===== config.mk =====
export PLATFORM = ihp-sg13g2
export DESIGN_NAME = accel_poll_sequencer
export DESIGN_NICKNAME = d
export VERILOG_FILES = /design/src/rtl/accel_poll_sequencer.sv
export SDC_FILE = /design/constraint.sdc
export NUM_CORES = 1
export LEC_CHECK = 0
export BUFFER_PORTS_ARGS = -buffer_cell sg13g2_buf_2
export CAP_MARGIN = 20
export CELL_PAD_IN_SITES_DETAIL_PLACEMENT = 1
export CELL_PAD_IN_SITES_GLOBAL_PLACEMENT = 1
export CORE_MARGIN = 25
export CORE_UTILIZATION = 30
export CTS_CLUSTER_DIAMETER = 200
export DETAILED_ROUTE_END_ITERATION = 10
export GPL_TIMING_DRIVEN = 0
export HOLD_SLACK_MARGIN = 0.15
export PLACE_DENSITY_LB_ADDON = 0.2
export SYNTH_ARGS = -nofsm -noshare
export SYNTH_HDL_FRONTEND = slang
export SYNTH_SLANG_ARGS = --single-unit

===== constraint.sdc =====
create_clock -name clk -period 5.35 [get_ports clk]
set_input_delay 0.2675 -clock clk [delete_from_list [all_inputs] [get_ports clk]]
set_output_delay 0.2675 -clock clk [all_outputs]
set_load 0.005 [all_outputs]

===== src/rtl/accel_poll_sequencer.sv =====
// accel_poll_sequencer: ID check, config writes and periodic XYZ polling over i2c_controller; define SEQ_TIMEOUT_EN for the per-transaction watchdog
module accel_poll_sequencer #(
  parameter int SYS_CLK_SPEED = 50000000,
  parameter int SAMPLE_RATE_HZ = 100,
  parameter logic [6:0] ACCEL_ADDR = 7'h1D,
  parameter int TIMEOUT_CYCLES = 200000
) (
  input  logic        clk,
  input  logic        rst,
  input  logic        restart,
  output logic [6:0]  DEV_ADDR,
  output logic [7:0]  REG_ADDR,
  output logic        R_W,
  output logic [7:0]  WRITE_DATA,
  output logic        start_i2c_comms,
  input  logic [7:0]  READ_DATA,
  input  logic        i2c_comms_finished,
  input  logic        ready,
  output logic [15:0] accel_x,
  output logic [15:0] accel_y,
  output logic [15:0] accel_z,
  output logic        sample_valid,
  output logic        init_done,
  output logic        overrun,
  output logic        fault,
  output logic [1:0]  fault_code
);
  localparam int P = SYS_CLK_SPEED / SAMPLE_RATE_HZ;
  localparam int TW = $clog2(P);
  localparam logic [TW-1:0] P_LAST = TW'(P - 1);
  if (P < 2 || TIMEOUT_CYCLES < 1) $error("accel_poll_sequencer: bad parameters");
  typedef enum logic [2:0] {CHK_ID, INIT_WR, WAIT_TICK, READ_AXIS, PUBLISH, FAULT} state_t;
  state_t state;
  logic waiting, pending, tick;
  logic [2:0] idx, nidx;
  logic [TW-1:0] tick_cnt;
  logic [39:0] shadow;
`ifdef SEQ_TIMEOUT_EN
  localparam int WW = $clog2(TIMEOUT_CYCLES + 1);
  logic [WW-1:0] wd;
`endif
  assign DEV_ADDR = ACCEL_ADDR;
  assign tick = init_done && tick_cnt == P_LAST;
  assign nidx = idx + 3'd1;
  // sequencer: transaction issue/wait, sample-rate tick, shadow capture and atomic publish
  always_ff @(posedge clk or posedge rst)
    if (rst) begin
      state <= CHK_ID;
      waiting <= 1'b0;
      pending <= 1'b0;
      idx <= '0;
      tick_cnt <= '0;
      shadow <= '0;
      start_i2c_comms <= 1'b0;
      REG_ADDR <= '0;
      R_W <= 1'b1;
      WRITE_DATA <= '0;
      accel_x <= '0;
      accel_y <= '0;
      accel_z <= '0;
      sample_valid <= 1'b0;
      init_done <= 1'b0;
      overrun <= 1'b0;
      fault <= 1'b0;
      fault_code <= 2'b00;
`ifdef SEQ_TIMEOUT_EN
      wd <= '0;
`endif
    end else begin
      start_i2c_comms <= 1'b0;
      sample_valid <= 1'b0;
      if (init_done) tick_cnt <= tick ? '0 : tick_cnt + 1'b1;
      if (tick && (state == READ_AXIS || state == PUBLISH)) begin
        overrun <= 1'b1;
        pending <= 1'b1;
      end
`ifdef SEQ_TIMEOUT_EN
      if (waiting) wd <= wd + 1'b1;
`endif
      case (state)
        WAIT_TICK: if (tick) begin
          state <= READ_AXIS;
          waiting <= 1'b0;
          idx <= '0;
          REG_ADDR <= 8'h32;
          R_W <= 1'b1;
        end
        PUBLISH: begin
          state <= (pending || tick) ? READ_AXIS : WAIT_TICK;
          pending <= 1'b0;
          waiting <= 1'b0;
          idx <= '0;
          REG_ADDR <= 8'h32;
          R_W <= 1'b1;
        end
        FAULT: if (restart) begin
          state <= CHK_ID;
          waiting <= 1'b0;
          pending <= 1'b0;
          idx <= '0;
          fault <= 1'b0;
          fault_code <= 2'b00;
          overrun <= 1'b0;
          REG_ADDR <= 8'h00;
          R_W <= 1'b1;
          WRITE_DATA <= 8'h00;
        end
        default: if (!waiting) begin
          if (ready) begin
            start_i2c_comms <= 1'b1;
            waiting <= 1'b1;
`ifdef SEQ_TIMEOUT_EN
            wd <= '0;
`endif
          end
        end else if (i2c_comms_finished) begin
          waiting <= 1'b0;
          if (state == CHK_ID) begin
            if (READ_DATA == 8'hE5) begin
              state <= INIT_WR;
              idx <= '0;
              REG_ADDR <= 8'h2C;
              WRITE_DATA <= 8'h0A;
              R_W <= 1'b0;
            end else begin
              state <= FAULT;
              fault <= 1'b1;
              fault_code <= 2'b01;
            end
          end else if (state == INIT_WR) begin
            if (idx == 3'd2) begin
              state <= WAIT_TICK;
              init_done <= 1'b1;
              tick_cnt <= '0;
              idx <= '0;
            end else begin
              idx <= nidx;
              REG_ADDR <= nidx == 3'd1 ? 8'h31 : 8'h2D;
              WRITE_DATA <= 8'h08;
            end
          end else begin
            shadow <= {READ_DATA, shadow[39:8]};
            if (idx == 3'd5) begin
              state <= PUBLISH;
              idx <= '0;
              accel_x <= shadow[15:0];
              accel_y <= shadow[31:16];
              accel_z <= {READ_DATA, shadow[39:32]};
              sample_valid <= 1'b1;
            end else begin
              idx <= nidx;
              REG_ADDR <= 8'h32 + {5'b0, nidx};
            end
          end
        end
`ifdef SEQ_TIMEOUT_EN
        else if (wd == WW'(TIMEOUT_CYCLES - 1)) begin
          state <= FAULT;
          waiting <= 1'b0;
          fault <= 1'b1;
          fault_code <= 2'b10;
          init_done <= 1'b0;
        end
`endif
      endcase
    end
endmodule


# == After elaboration in Yosys (flattened, before gate mapping) ==
# Cells that the tools add are included.
# word_totals
wordCells,154
out_inout_bits,79
input_bits,13
register_bits,139
# classes
mux,84
bitwise,4
add_sub_neg,3
eq_ne,19
n_reduce_logical,26
# op_table
operator,n
2-to-1 mux 19 bit,8
2-to-1 mux 8 bit,15
2-to-1 mux 3 bit,17
AND reduction 6 bit,5
2-to-1 mux 1 bit,29
one-hot mux 8 bit (3 select lines),1
"adder 19 x 1 -> 19 bit, second input constant",1
"== test 19 bit, second input constant",1
one-hot mux 3 bit (3 select lines),2
one-hot mux 8 bit (2 select lines),1
nonzero test 4 bit,4
AND reduction 7 bit,2
"inequality test 6 x 4 -> 1 bit, second input constant",2
2-to-1 mux 2 bit,5
AND reduction 5 bit,2
"== test 3 x 2 -> 1 bit, second input constant",3
"== test 3 bit, second input constant",3
"== test 8 bit, second input constant",1
"adder 6 x 3 -> 7 bit, first input constant",1
"== test 3 x 1 -> 1 bit, second input constant",2
"inequality test 6 x 3 -> 1 bit, second input constant",1
one-hot mux 1 bit (3 select lines),2
nonzero test 2 bit,3
nonzero test 6 bit,1
17 further kinds,24

# == Depth between registers and ports, before layout ==
# Gate-level depths: netlist (run 1).
# depth
ltp_word,10
depth_mapped,9
depth_no_buf,5

# == Worst setup path before layout (run 1) ==
# OpenSTA, ideal clock, no wires.
# synth_timing
kind,reg-to-reg
from,register init_done
to,register REG_ADDR[0]
stages_incl_launch_ff,10
setup_time_ps,118
t_required_ps,5232
synth_period_minus_slack_ps,1277
path_slack_ps,4073
arrival_time_ps,1159
path_buffers,4
cell_sequence,dfrbpq_1 and4_1 buf_8 nand4_1 buf_4 o21ai_1 buf_2 nand4_1 buf_4 mux2_1
# synth_between
elab_chain_len,3
# synth_lines
item,line_no,text
start: declaration,23,"output logic init_done,"
start signal: assignment,62,init_done <= 1'b0;
start signal: assignment,133,init_done <= 1'b1;
logical AND 1 bit,43,assign tick = init_done && tick_cnt == P_LAST;
inequality test 2 bit (no source line),-,
AND reduction 7 bit (no source line),-,
end signal: assignment,138,REG_ADDR <= nidx == 3'd1 ? 8'h31 : 8'h2D;
end signal: assignment,152,"REG_ADDR <= 8'h32 + {5'b0, nidx};"
end: declaration,12,"output logic [7:0] REG_ADDR,"
# No other way between the ends.
# A chain may end at the register's enable or synchronous reset.

# == Final worst setup path (run 1) ==
# layout_timing
from,register state[2]
to,register accel_x[11]
# layout_between
elab_chain_len,4
elab_cells_between_ends,10
cone_classes,4 x eq/ne; 3 x bitwise; 3 x reduce/logical
# layout_lines
item,line_no,text
start: declaration,33,state_t state;
start signal: assignment,89,state <= (pending || tick) ? READ_AXIS : WAIT_TICK;
== test 3 bit or == test 3 x 2 -> 1 bit (tied branches),80,case (state)
OR reduction 3 bit (no source line),-,
inverter 1 bit (no source line),-,
AND reduction 6 bit (no source line) *,-,
end signal: assignment,146,accel_x <= shadow[15:0];
end: declaration,19,"output logic [15:0] accel_x,"
# Every way passes the cells marked *; elsewhere a longest branch is shown, timed or not.

==> results of run 1 <==
==> timing repair <==
action / in CTS / in global routing
hold buffers: 10 / 0
setup buffers: 0 / 0
hold endpoints to repair: 18 / 0
==> sequential cells by signal, indices dropped and copies added (netlist names) <==
register         flops
shadow              40
start_i2c_comms      1
overrun              1
accel_z             16
fault_code           1
tick_cnt            19
REG_ADDR             6
idx                  3
accel_x             16
WRITE_DATA           2
init_done            1
accel_y             16
sample_valid         1
state                3
R_W                  1
pending              1
waiting              1
==> cell families after synthesis <==
family | Yosys count
and+or+nand+nor | 133
muxes | 94
xor gates and xnor gates | 20
buffers and inverters | 65
other | 2
DFF | 129
AOI/OAI and AO/OA | 37
==> worst paths after layout <==
kind / endpoint / slack (ns)
setup / recovery: accel_x[11] / 3.31
hold / removal: pending / 0.21
setup reg to reg: accel_x[11] / 3.31
hold reg to reg: WRITE_DATA[3] / 0.29
max in group asynchronous: accel_z[12] / 4.32
min in group asynchronous: shadow[39] / 0.45
==> metal layers <==
layer   global-route usage [%]  up-vias  part of all wire [%]
Metal3                   8.328       23                    43
Metal5                       0        -                     0
Metal2                   13.87     1881                    57
Metal1                       -     2133                     -
Metal4                       0        0                  0.47
==> final cells by class <==
cell class	count	area, um^2
fillers	2285	21300
flip-flops and latches	129	6320
multi-input cells	284	3611
clock buffers	49	1504
repair buffers	129	1163
plain buffers	49	482.6
tie cells	16	116.1
inverters	16	87.09
clock inverters	1	5.443
==> placed cells by master (no fill, tap or decap), types with 2 or more instances in the layout <==
cell type,count
buf_1,75
xnor2_1,14
nand3b_1,3
tielo,12
tiehi,4
nor2_1,30
dfrbpq_1,129
or3_1,2
nand2_1,20
or2_1,6
mux2_1,94
nor2b_1,4
nand4_1,8
buf_8,38
buf_16,16
nor4_2,2
and2_1,5
o21ai_1,15
buf_2,84
nor3_1,10
a21o_1,5
nor2_2,2
buf_4,4
a22oi_1,3
nor4_1,5
a21oi_1,11
a221oi_1,3
nand3_1,15
nor3_2,2
and4_1,5
dlygate4sd3_1,10
nand2b_1,11
inv_1,17
xor2_1,6
==> power by group <==
part           switching [mW]  internal (mW)
clock network           0.360          0.885
registers               0.157           1.83
logic                   0.386          0.488
total                   0.903           3.20
==> stage by stage <==
stage                     hold slack, ns  setup slack, ns  util (%)
after floorplan                   0.2709            2.669         -
final                             0.2093            3.313     38.42
after CTS                         0.1957            3.223     38.42
after detailed placement          0.2865            3.203     33.59
after global placement            0.2790            1.723     32.66
after global routing              0.2198            3.108     38.42
==> worst register-to-register path, stage by stage (launching register included) <==
cell and delay (ns):
dfrbpq_1 0.23, or2_1 0.10, buf_2 0.13, nand4_1 0.15, buf_1 0.14, nor2_2 0.13, buf_8 0.12, buf_1 0.25
buf_8 0.15, buf_1 0.27, mux2_1 0.24
==> flow_summary_export.csv, run 1 <==
group,metric,value,unit
outcome,status,"finished with violations",
outcome,violations,"max-fanout violations",
worst_setup_path,cp-start-kind,"flop",
cts,path_clk_slew,0.03,ns
worst_setup_path,reg2reg_from,"state[2]",
yosys,yosys_warnings,1,
die,core_area,34580,um^2
worst_setup_path,worst-path-stages,10,
drt,dr_total_vias,4037,
worst_setup_path,crit_path_start,"state[2]",
die,taps,0,
die,rows,49,
sta,setup_tns,0,ns
power_and_ir_drop,p_per_area,308.8,nW/um^2
hold_path,min_path_type,"in2reg",
place,dpl_cell_area,11620,um^2
global_routing,grt_overflow,0,
die,fp.dieH,237.2,um
cts,ctsRootBufferMaster,"buf_8",
worst_setup_path,crit_buf_inv,6,
yosys,synthCells,480,
cells_and_area,layout-area-overhead-vs-synth,26.39,%
place,gp_congestion,0.5016,
cts,clock_sinks,129,
power_and_ir_drop,p_total,4.103,mW
yosys,synth_mux_area_share,16.22,%
global_routing,grt_max_degree,17,
sta,post-route-period-util,38.07,%
sta,setup_viol,0,
cts,numCtsBuffers,49,
cells_and_area,n_antenna_cell,0,
cells_and_area,final_cells,673,
hold_path,holdPathStages,3,
yosys,yosys.area.top_type,"dfrbpq_1",
cts,h-tree-depth,5,
die,pin_count,92,
sta,maxSlewHeadroom,87.34,%
flow_run,cap_violations,0,
worst_setup_path,reg2regPathDepth,10,
yosys,yosys.area_share.simple,11.79,%
drt,drtAntennaViolNets,0,
yosys,yosysMostFrequentCell,"dfrbpq_1",
worst_setup_path,cp_max_fo,8,
hold_path,hp-start,"restart",
worst_setup_path,crit_top_cell,"buf_1",
yosys,synth_cell_types,35,
sta,fanout_violations,1,
cts,insertion_delay,0.37,ns
place,hpwlAfterDp,17000,um
drt,via_per_inst,5.999,
cts,cts_resized,0,
sta,max_freq,0.4910,GHz
sta,worstMarginPinSlew,0.3175,ns
worst_setup_path,crit_required,5.59,ns
global_routing,antenna_found_initial,0,
worst_setup_path,critical-path-top-delay-family,"buffers and inverters",
die,die-area,56270,um^2
drt,remaining_drc_errors,0,
yosys,synth_comb_area_leader,"multiplexers",
yosys,synth_xor_area_share,2.761,%
global_routing,grtUsageTotal,5.402,%
yosys,synthTopCellsByCount,"dfrbpq_1 (129), mux2_1 (94), buf_1 (31)",
global_routing,grt_pass1_vias,4491,
yosys,synth_top_area_share,60.10,%
sta,finClkSkew,0.009303,ns
sta,grt_setup_unrepaired,"no",
yosys,syn_avg_cell_area,21.91,um^2
worst_setup_path,cp-end-kind,"flop",
drt,wl_per_cell,33.24,um
power_and_ir_drop,vdd.ir_drop.worst,0.003513,V
drt,metal3_length,9535,um
drt,metal4_length,105,um
sta,period_needed,2.037,ns
sta,hold_violations,0,
yosys,syn_area,10510,um^2
drt,metal2_length,12730,um
die,initial_core_util,30.40,%
worst_setup_path,path_cells,"or2_1, buf_2, nand4_1, buf_1, nor2_2, buf_8, buf_1, buf_8, buf_1, mux2_1",
worst_setup_path,worst_path_max_delay_cell,"buf_1",
drt,drtPass1Iterations,4,
worst_setup_path,max_stage_delay,0.27,ns
yosys,synth_compound_area_share,3.571,%
cells_and_area,design_area,13290,um^2
yosys,synth_area_leaders,"dfrbpq_1 (60%), mux2_1 (16%), buf_1 (2.1%)",
yosys,synth_seq_cells,129,
worst_setup_path,cp.arrival,2.28,ns
die,die_x,237.2,um
place,dp_cells,613,
place,port_buffers,75,
power_and_ir_drop,leakage,1382,nW
cells_and_area,fin_nets,687,
yosys,synth-seq-area-share,60.10,%
global_routing,grt_pass1_wl,33960,um
cells_and_area,drive_above_1_share,22.14,%
cts,tritoncts,"done",
sta,maxSlewViolCount,0,
yosys,synthFlopType,"dfrbpq_1",
worst_setup_path,critical_path_class,"reg2reg",
cts,clock_path_buffers,3,
drt,drt_iter0_drc,136,
drt,finalWirelength,22370,um
Note: power is estimated with default switching activity, not from simulation.
==> run 2: changes to the inputs <==
==> constraint.sdc (replaced) <==
create_clock -name clk -period 1.95 [get_ports clk]
set_input_delay 0.0975 -clock clk [delete_from_list [all_inputs] [get_ports clk]]
set_output_delay 0.0975 -clock clk [all_outputs]
set_load 0.005 [all_outputs]
==> flow_summary_export.csv, run 2 (synthesized netlist as in run 1, its figures left out) <==
group,metric,value,unit
outcome,status,"finished with violations",
outcome,violations,"max-fanout violations",
cts,clock_path_buffers,3,
power_and_ir_drop,vdd.ir_drop.worst,0.01049,V
drt,wl_per_cell,33.29,um
sta,setup_tns,0,ns
cells_and_area,largest_register_ffs,40,
cells_and_area,postLayoutCoreUtil,38.56,%
worst_setup_path,critical_path_class,"reg2reg",
worst_setup_path,cp-start-kind,"flop",
cts,tritoncts,"done",
drt,remaining_drc_errors,0,
cells_and_area,layout-area-overhead-vs-synth,26.82,%
place,port_buffers,75,
die,initial_core_util,30.40,%
sta,maxSlewHeadroom,87.98,%
sta,period_needed,1.772,ns
global_routing,grt_pass1_wl,33910,um
sta,finClkSkew,0.01934,ns
cells_and_area,top_register,"shadow",
cells_and_area,fillers,2273,
drt,drtPass1Iterations,4,
die,core_area,34580,um^2
cells_and_area,drive_above_1_share,22.49,%
sta,maxSlewViolCount,0,
cells_and_area,fin_nets,690,
power_and_ir_drop,switchingPower,2.480,mW
cells_and_area,largestRegisters,"shadow (40), tick_cnt (19)",
drt,drt_iter0_drc,155,
cts,numCtsBuffers,49,
power_and_ir_drop,p_int,8.790,mW
power_and_ir_drop,p_sw_share,22.00,%
die,pin_count,92,
power_and_ir_drop,p_per_area,845.3,nW/um^2
global_routing,grt_overflow,0,
sta,worstMarginPinSlew,0.3014,ns
cts,path_clk_slew,0.03,ns
die,fp.dieH,237.2,um
cells_and_area,layout_common_cells,"dfrbpq_1 (129), mux2_1 (94), buf_2 (86)",
cells_and_area,final_cells,676,
cells_and_area,n_antenna_cell,0,
sta,post-route-period-util,90.88,%
power_and_ir_drop,p_total,11.27,mW
worst_setup_path,cp-end-kind,"flop",
global_routing,antenna_found_initial,0,
drt,drtAntennaViolNets,0,
die,die-area,56270,um^2
sta,setup_ws,0.1778,ns
sta,grt_setup_unrepaired,"no",
die,taps,0,
hold_path,min_path_type,"reg2reg",
flow_run,cap_violations,0,
worst_setup_path,cp_max_fo,8,
cts,h-tree-depth,5,
cells_and_area,final_common_cell,"dfrbpq_1",
die,rows,49,
drt,dr_total_vias,4087,
power_and_ir_drop,leakage,1379,nW
global_routing,grt_max_degree,17,
sta,fanout_violations,1,
sta,setup_viol,0,
sta,whs,0.2843,ns
place,gp_congestion,0.4964,
cts,clock_sinks,129,
worst_setup_path,crit_required,2.19,ns
cts,ctsRootBufferMaster,"buf_8",
global_routing,grt_pass1_vias,4565,
worst_setup_path,cp.arrival,2.01,ns
place,preCtsSetupSlack,-0.1721,ns
power_and_ir_drop,power_frac_comb,21.4,%
place,hpwlAfterDp,17010,um
drt,via_per_inst,6.046,
sta,max_freq,0.5643,GHz
power_and_ir_drop,clkPwrFrac,30.3,%
sta,hold_violations,0,
cells_and_area,design_area,13330,um^2
drt,finalWirelength,22500,um
place,dp_cells,613,
global_routing,grtUsageTotal,5.407,%
cts,insertion_delay,0.38,ns
place,dpl_cell_area,11620,um^2
power_and_ir_drop,seq_power_share,48.2,%
die,die_x,237.2,um
-- run 2: changes by cell type in the layout (fill, tap and decap cells not counted), sizes merged --
cell,before,now
buf,217,218
dlygate4sd3,10,12
-- run 2: cell type report --
cell class / count / area, um^2 / area share, %
Sequential cell: 129 / 6320 / 47.39
Multi-Input combinational cell: 284 / 3611 / 27.08
Clock buffer: 49 / 1504 / 11.28
Timing Repair Buffer: 132 / 1207 / 9.049
Buffer: 49 / 482.6 / 3.620
Tie cell: 16 / 116.1 / 0.8709
Inverter: 16 / 88.91 / 0.6668
Clock inverter: 1 / 5.443 / 0.04082
-- run 2: worst paths after layout --
kind	from	endpoint	slack, ns	depth (start not counted)
hold reg to reg	WRITE_DATA[1]	WRITE_DATA[1]	0.28	2
min in group asynchronous	rst	shadow[31]	0.29	4
max in group asynchronous	rst	accel_z[7]	1.10	6
setup / recovery	state[2]	accel_z[5]	0.18	10
setup reg to reg	state[2]	accel_z[5]	0.18	10
hold / removal	WRITE_DATA[1]	WRITE_DATA[1]	0.28	2
-- run 2: timing repair --
action                     in CTS  in global routing
setup buffers                   1                  0
resized for setup               2                  0
hold endpoints to repair       25                  0
setup endpoints to repair       8                  0
hold buffers                   12                  0
-- run 2: power groups by stage --
stage | clock network, mW | registers, mW | logic (mW)
2_1_floorplan | 0 | 5.35 | 1.56
3_3_place_gp | 0 | 5.47 | 2.30
3_5_place_dp | 0 | 5.49 | 2.41
4_1_cts | 3.47 | 5.47 | 2.46
5_1_grt | 3.61 | 5.55 | 2.65
6_report | 3.42 | 5.44 | 2.42
-- run 2: routing by layer --
metal | GRT usage (%) | routed length [um]
Metal2 | 13.89 | 12650
Metal3 | 8.334 | 9702
Metal4 | 0 | 151
Metal5 | 0 | 0
-- run 2: worst max-delay path, cell delays in order, from the launching register on --
cell,delay [ns]
dfrbpq_1,0.22
or2_1,0.09
buf_2,0.13
nand4_1,0.16
buf_1,0.14
nor2_2,0.13
buf_8,0.11
buf_2,0.16
buf_8,0.12
buf_2,0.17
mux2_1,0.20
==> run 3: changes to the inputs <==
--- a/config.mk
+++ b/config.mk
@@ -10,7 +10,7 @@
 export CELL_PAD_IN_SITES_DETAIL_PLACEMENT = 1
 export CELL_PAD_IN_SITES_GLOBAL_PLACEMENT = 1
 export CORE_MARGIN = 25
-export CORE_UTILIZATION = 30
+export CORE_UTILIZATION = 47
 export CTS_CLUSTER_DIAMETER = 200
 export DETAILED_ROUTE_END_ITERATION = 10
 export GPL_TIMING_DRIVEN = 0
==> flow_summary_export.csv, run 3 (synthesized netlist as in run 1, its figures left out) <==
group,metric,value,unit
outcome,status,"finished with violations",
outcome,violations,"max-fanout violations",
die,pin_count,92,
global_routing,grt_overflow,0,
sta,setup_tns,0,ns
drt,dr_total_vias,4173,
worst_setup_path,crit_path_start,"state[0]",
sta,hold_violations,0,
flow_run,cap_violations,0,
cts,numCtsBuffers,49,
worst_setup_path,path_cells,"buf_8, buf_2, or2_1, buf_2, nand4_1, buf_1, nor2_2, buf_8, buf_4, buf_8, buf_2, mux2_1",
worst_setup_path,cp-start-kind,"flop",
cells_and_area,drive_above_1_share,22.81,%
worst_setup_path,critical_path_class,"reg2reg",
die,taps,0,
power_and_ir_drop,clkPwrFrac,30.2,%
drt,via_per_inst,6.182,
worst_setup_path,reg2reg_slack,0.14,ns
sta,period_needed,1.811,ns
drt,metal4_length,292,um
power_and_ir_drop,p_per_area,846.4,nW/um^2
cts,tritoncts,"done",
drt,remaining_drc_errors,0,
cts,clock_sinks,129,
global_routing,grt_pass1_wl,33590,um
global_routing,antenna_found_initial,0,
worst_setup_path,max_stage_delay,0.20,ns
worst_setup_path,reg2reg_from,"state[0]",
global_routing,grtUsageTotal,7.552,%
global_routing,grt_pass1_vias,4581,
sta,maxSlewViolCount,0,
power_and_ir_drop,power_frac_comb,21.5,%
drt,drtPass1Iterations,4,
cells_and_area,fin_nets,689,
sta,fanout_violations,1,
drt,metal3_length,9151,um
cts,clock_path_buffers,3,
sta,worstMarginPinSlew,0.2889,ns
cells_and_area,final_common_cell,"dfrbpq_1",
cts,h-tree-depth,5,
drt,drtAntennaViolNets,0,
worst_setup_path,cp.arrival,2.06,ns
worst_setup_path,reg2regPathDepth,12,
worst_setup_path,worstReg2RegEnd,"accel_z[5]",
sta,maxSlewHeadroom,88.48,%
sta,max_freq,0.5523,GHz
sta,whs,0.2766,ns
hold_path,min_path_type,"in2async",
place,gp_congestion,0.5381,
drt,drt_iter0_drc,191,
worst_setup_path,crit_required,2.20,ns
die,die-area,39830,um^2
drt,finalWirelength,21870,um
cells_and_area,top_register,"shadow",
drt,wl_per_cell,32.41,um
power_and_ir_drop,seq_power_share,48.3,%
cts,insertion_delay,0.37,ns
die,rows,39,
cells_and_area,layout-area-overhead-vs-synth,26.75,%
worst_setup_path,endpoint,"accel_z[5]",
cells_and_area,postLayoutCoreUtil,60.75,%
place,hpwlAfterDp,16530,um
power_and_ir_drop,p_int,8.782,mW
cells_and_area,largestRegisters,"shadow (40), tick_cnt (19)",
worst_setup_path,cp-end-kind,"flop",
sta,setup_viol,0,
place,dp_cells,612,
power_and_ir_drop,leakage,587.1,nW
worst_setup_path,worst_path_max_delay_cell,"mux2_1",
cells_and_area,final_cells,675,
global_routing,grt_max_degree,17,
worst_setup_path,cp_max_fo,8,
drt,top_layer,"Metal4",
cells_and_area,layout_common_cells,"dfrbpq_1 (129), mux2_1 (94), buf_2 (87)",
power_and_ir_drop,switchingPower,2.498,mW
sta,finClkSkew,0.007470,ns
cts,path_clk_slew,0.03,ns
cells_and_area,n_antenna_cell,0,
die,core_area,21940,um^2
cts,ctsRootBufferMaster,"buf_8",
power_and_ir_drop,p_sw_share,22.14,%
die,die_x,199.6,um
cells_and_area,largest_register_ffs,40,
sta,post-route-period-util,92.85,%
drt,metal2_length,12430,um
place,port_buffers,75,
die,fp.dieH,199.6,um
die,initial_core_util,47.93,%
power_and_ir_drop,vdd.ir_drop.worst,0.01656,V
==> run 3: how the worst min path moves through the flow <==
stage / start / end / slack [ns] / cells after the start
after floorplan: ready / start_i2c_comms / 0.20 / 2
final: rst / shadow[34] / 0.28 / 4
after global placement: WRITE_DATA[1] / WRITE_DATA[1] / 0.28 / 2
after detailed placement: WRITE_DATA[3] / WRITE_DATA[3] / 0.29 / 2
after CTS: rst / shadow[34] / 0.26 / 4
after global routing: rst / shadow[34] / 0.28 / 4
==> run 3: worst max-delay path: cells and delay by family, from the launching register on <==
kind | cells | cell delay [ns]
mux | 1 | 0.20
flops | 1 | 0.18
simple gates | 3 | 0.35
buf+inv | 8 | 0.96
==> run 3: repair_timing <==
item                                    CTS  global route
pin swaps                                 0             1
endpoints found under the hold margin    25             0
hold buffers                             11             0
resized for setup                         3             1
endpoints found under the setup margin    8             8
setup buffers                             0             2
==> run 3: layout make-up <==
class | instances | area (um^2)
Inverter | 16 | 88.91
Clock buffer | 49 | 1504
Buffer | 49 | 482.6
Sequential cell | 129 | 6320
Clock inverter | 1 | 5.443
Timing Repair Buffer | 131 | 1199
Multi-Input combinational cell | 284 | 3611
Fill cell | 1297 | 8609
Tie cell | 16 | 116.1
==> run 3: layer usage <==
metal | global-route usage (%) | vias to the layer above
Metal5 | 0 | -
Metal4 | 0.2696 | 0
Metal3 | 11.52 | 49
Metal2 | 19.30 | 1989
Metal1 | - | 2135
==> run 3: through the flow <==
stage / cell area (um^2) / setup slack, ns / power (mW)
after floorplan: 10620 / 0.5156 / 6.914
after global placement: 11300 / 0.01849 / 7.719
after detailed placement: 11610 / -0.2975 / 7.889
after CTS: 13310 / 0.03567 / 11.35
after global routing: 13330 / -0.002820 / 11.79
final: 13330 / 0.1395 / 11.28
==> run 3: power groups by stage <==
stage               registers, mW  logic [mW]  clock network, mW
detailed placement           5.48        2.41                  0
global route                 5.55        2.66               3.57
CTS                          5.47        2.45               3.44
global placement             5.45        2.26                  0
finish                       5.45        2.42               3.41
floorplan                    5.35        1.56                  0
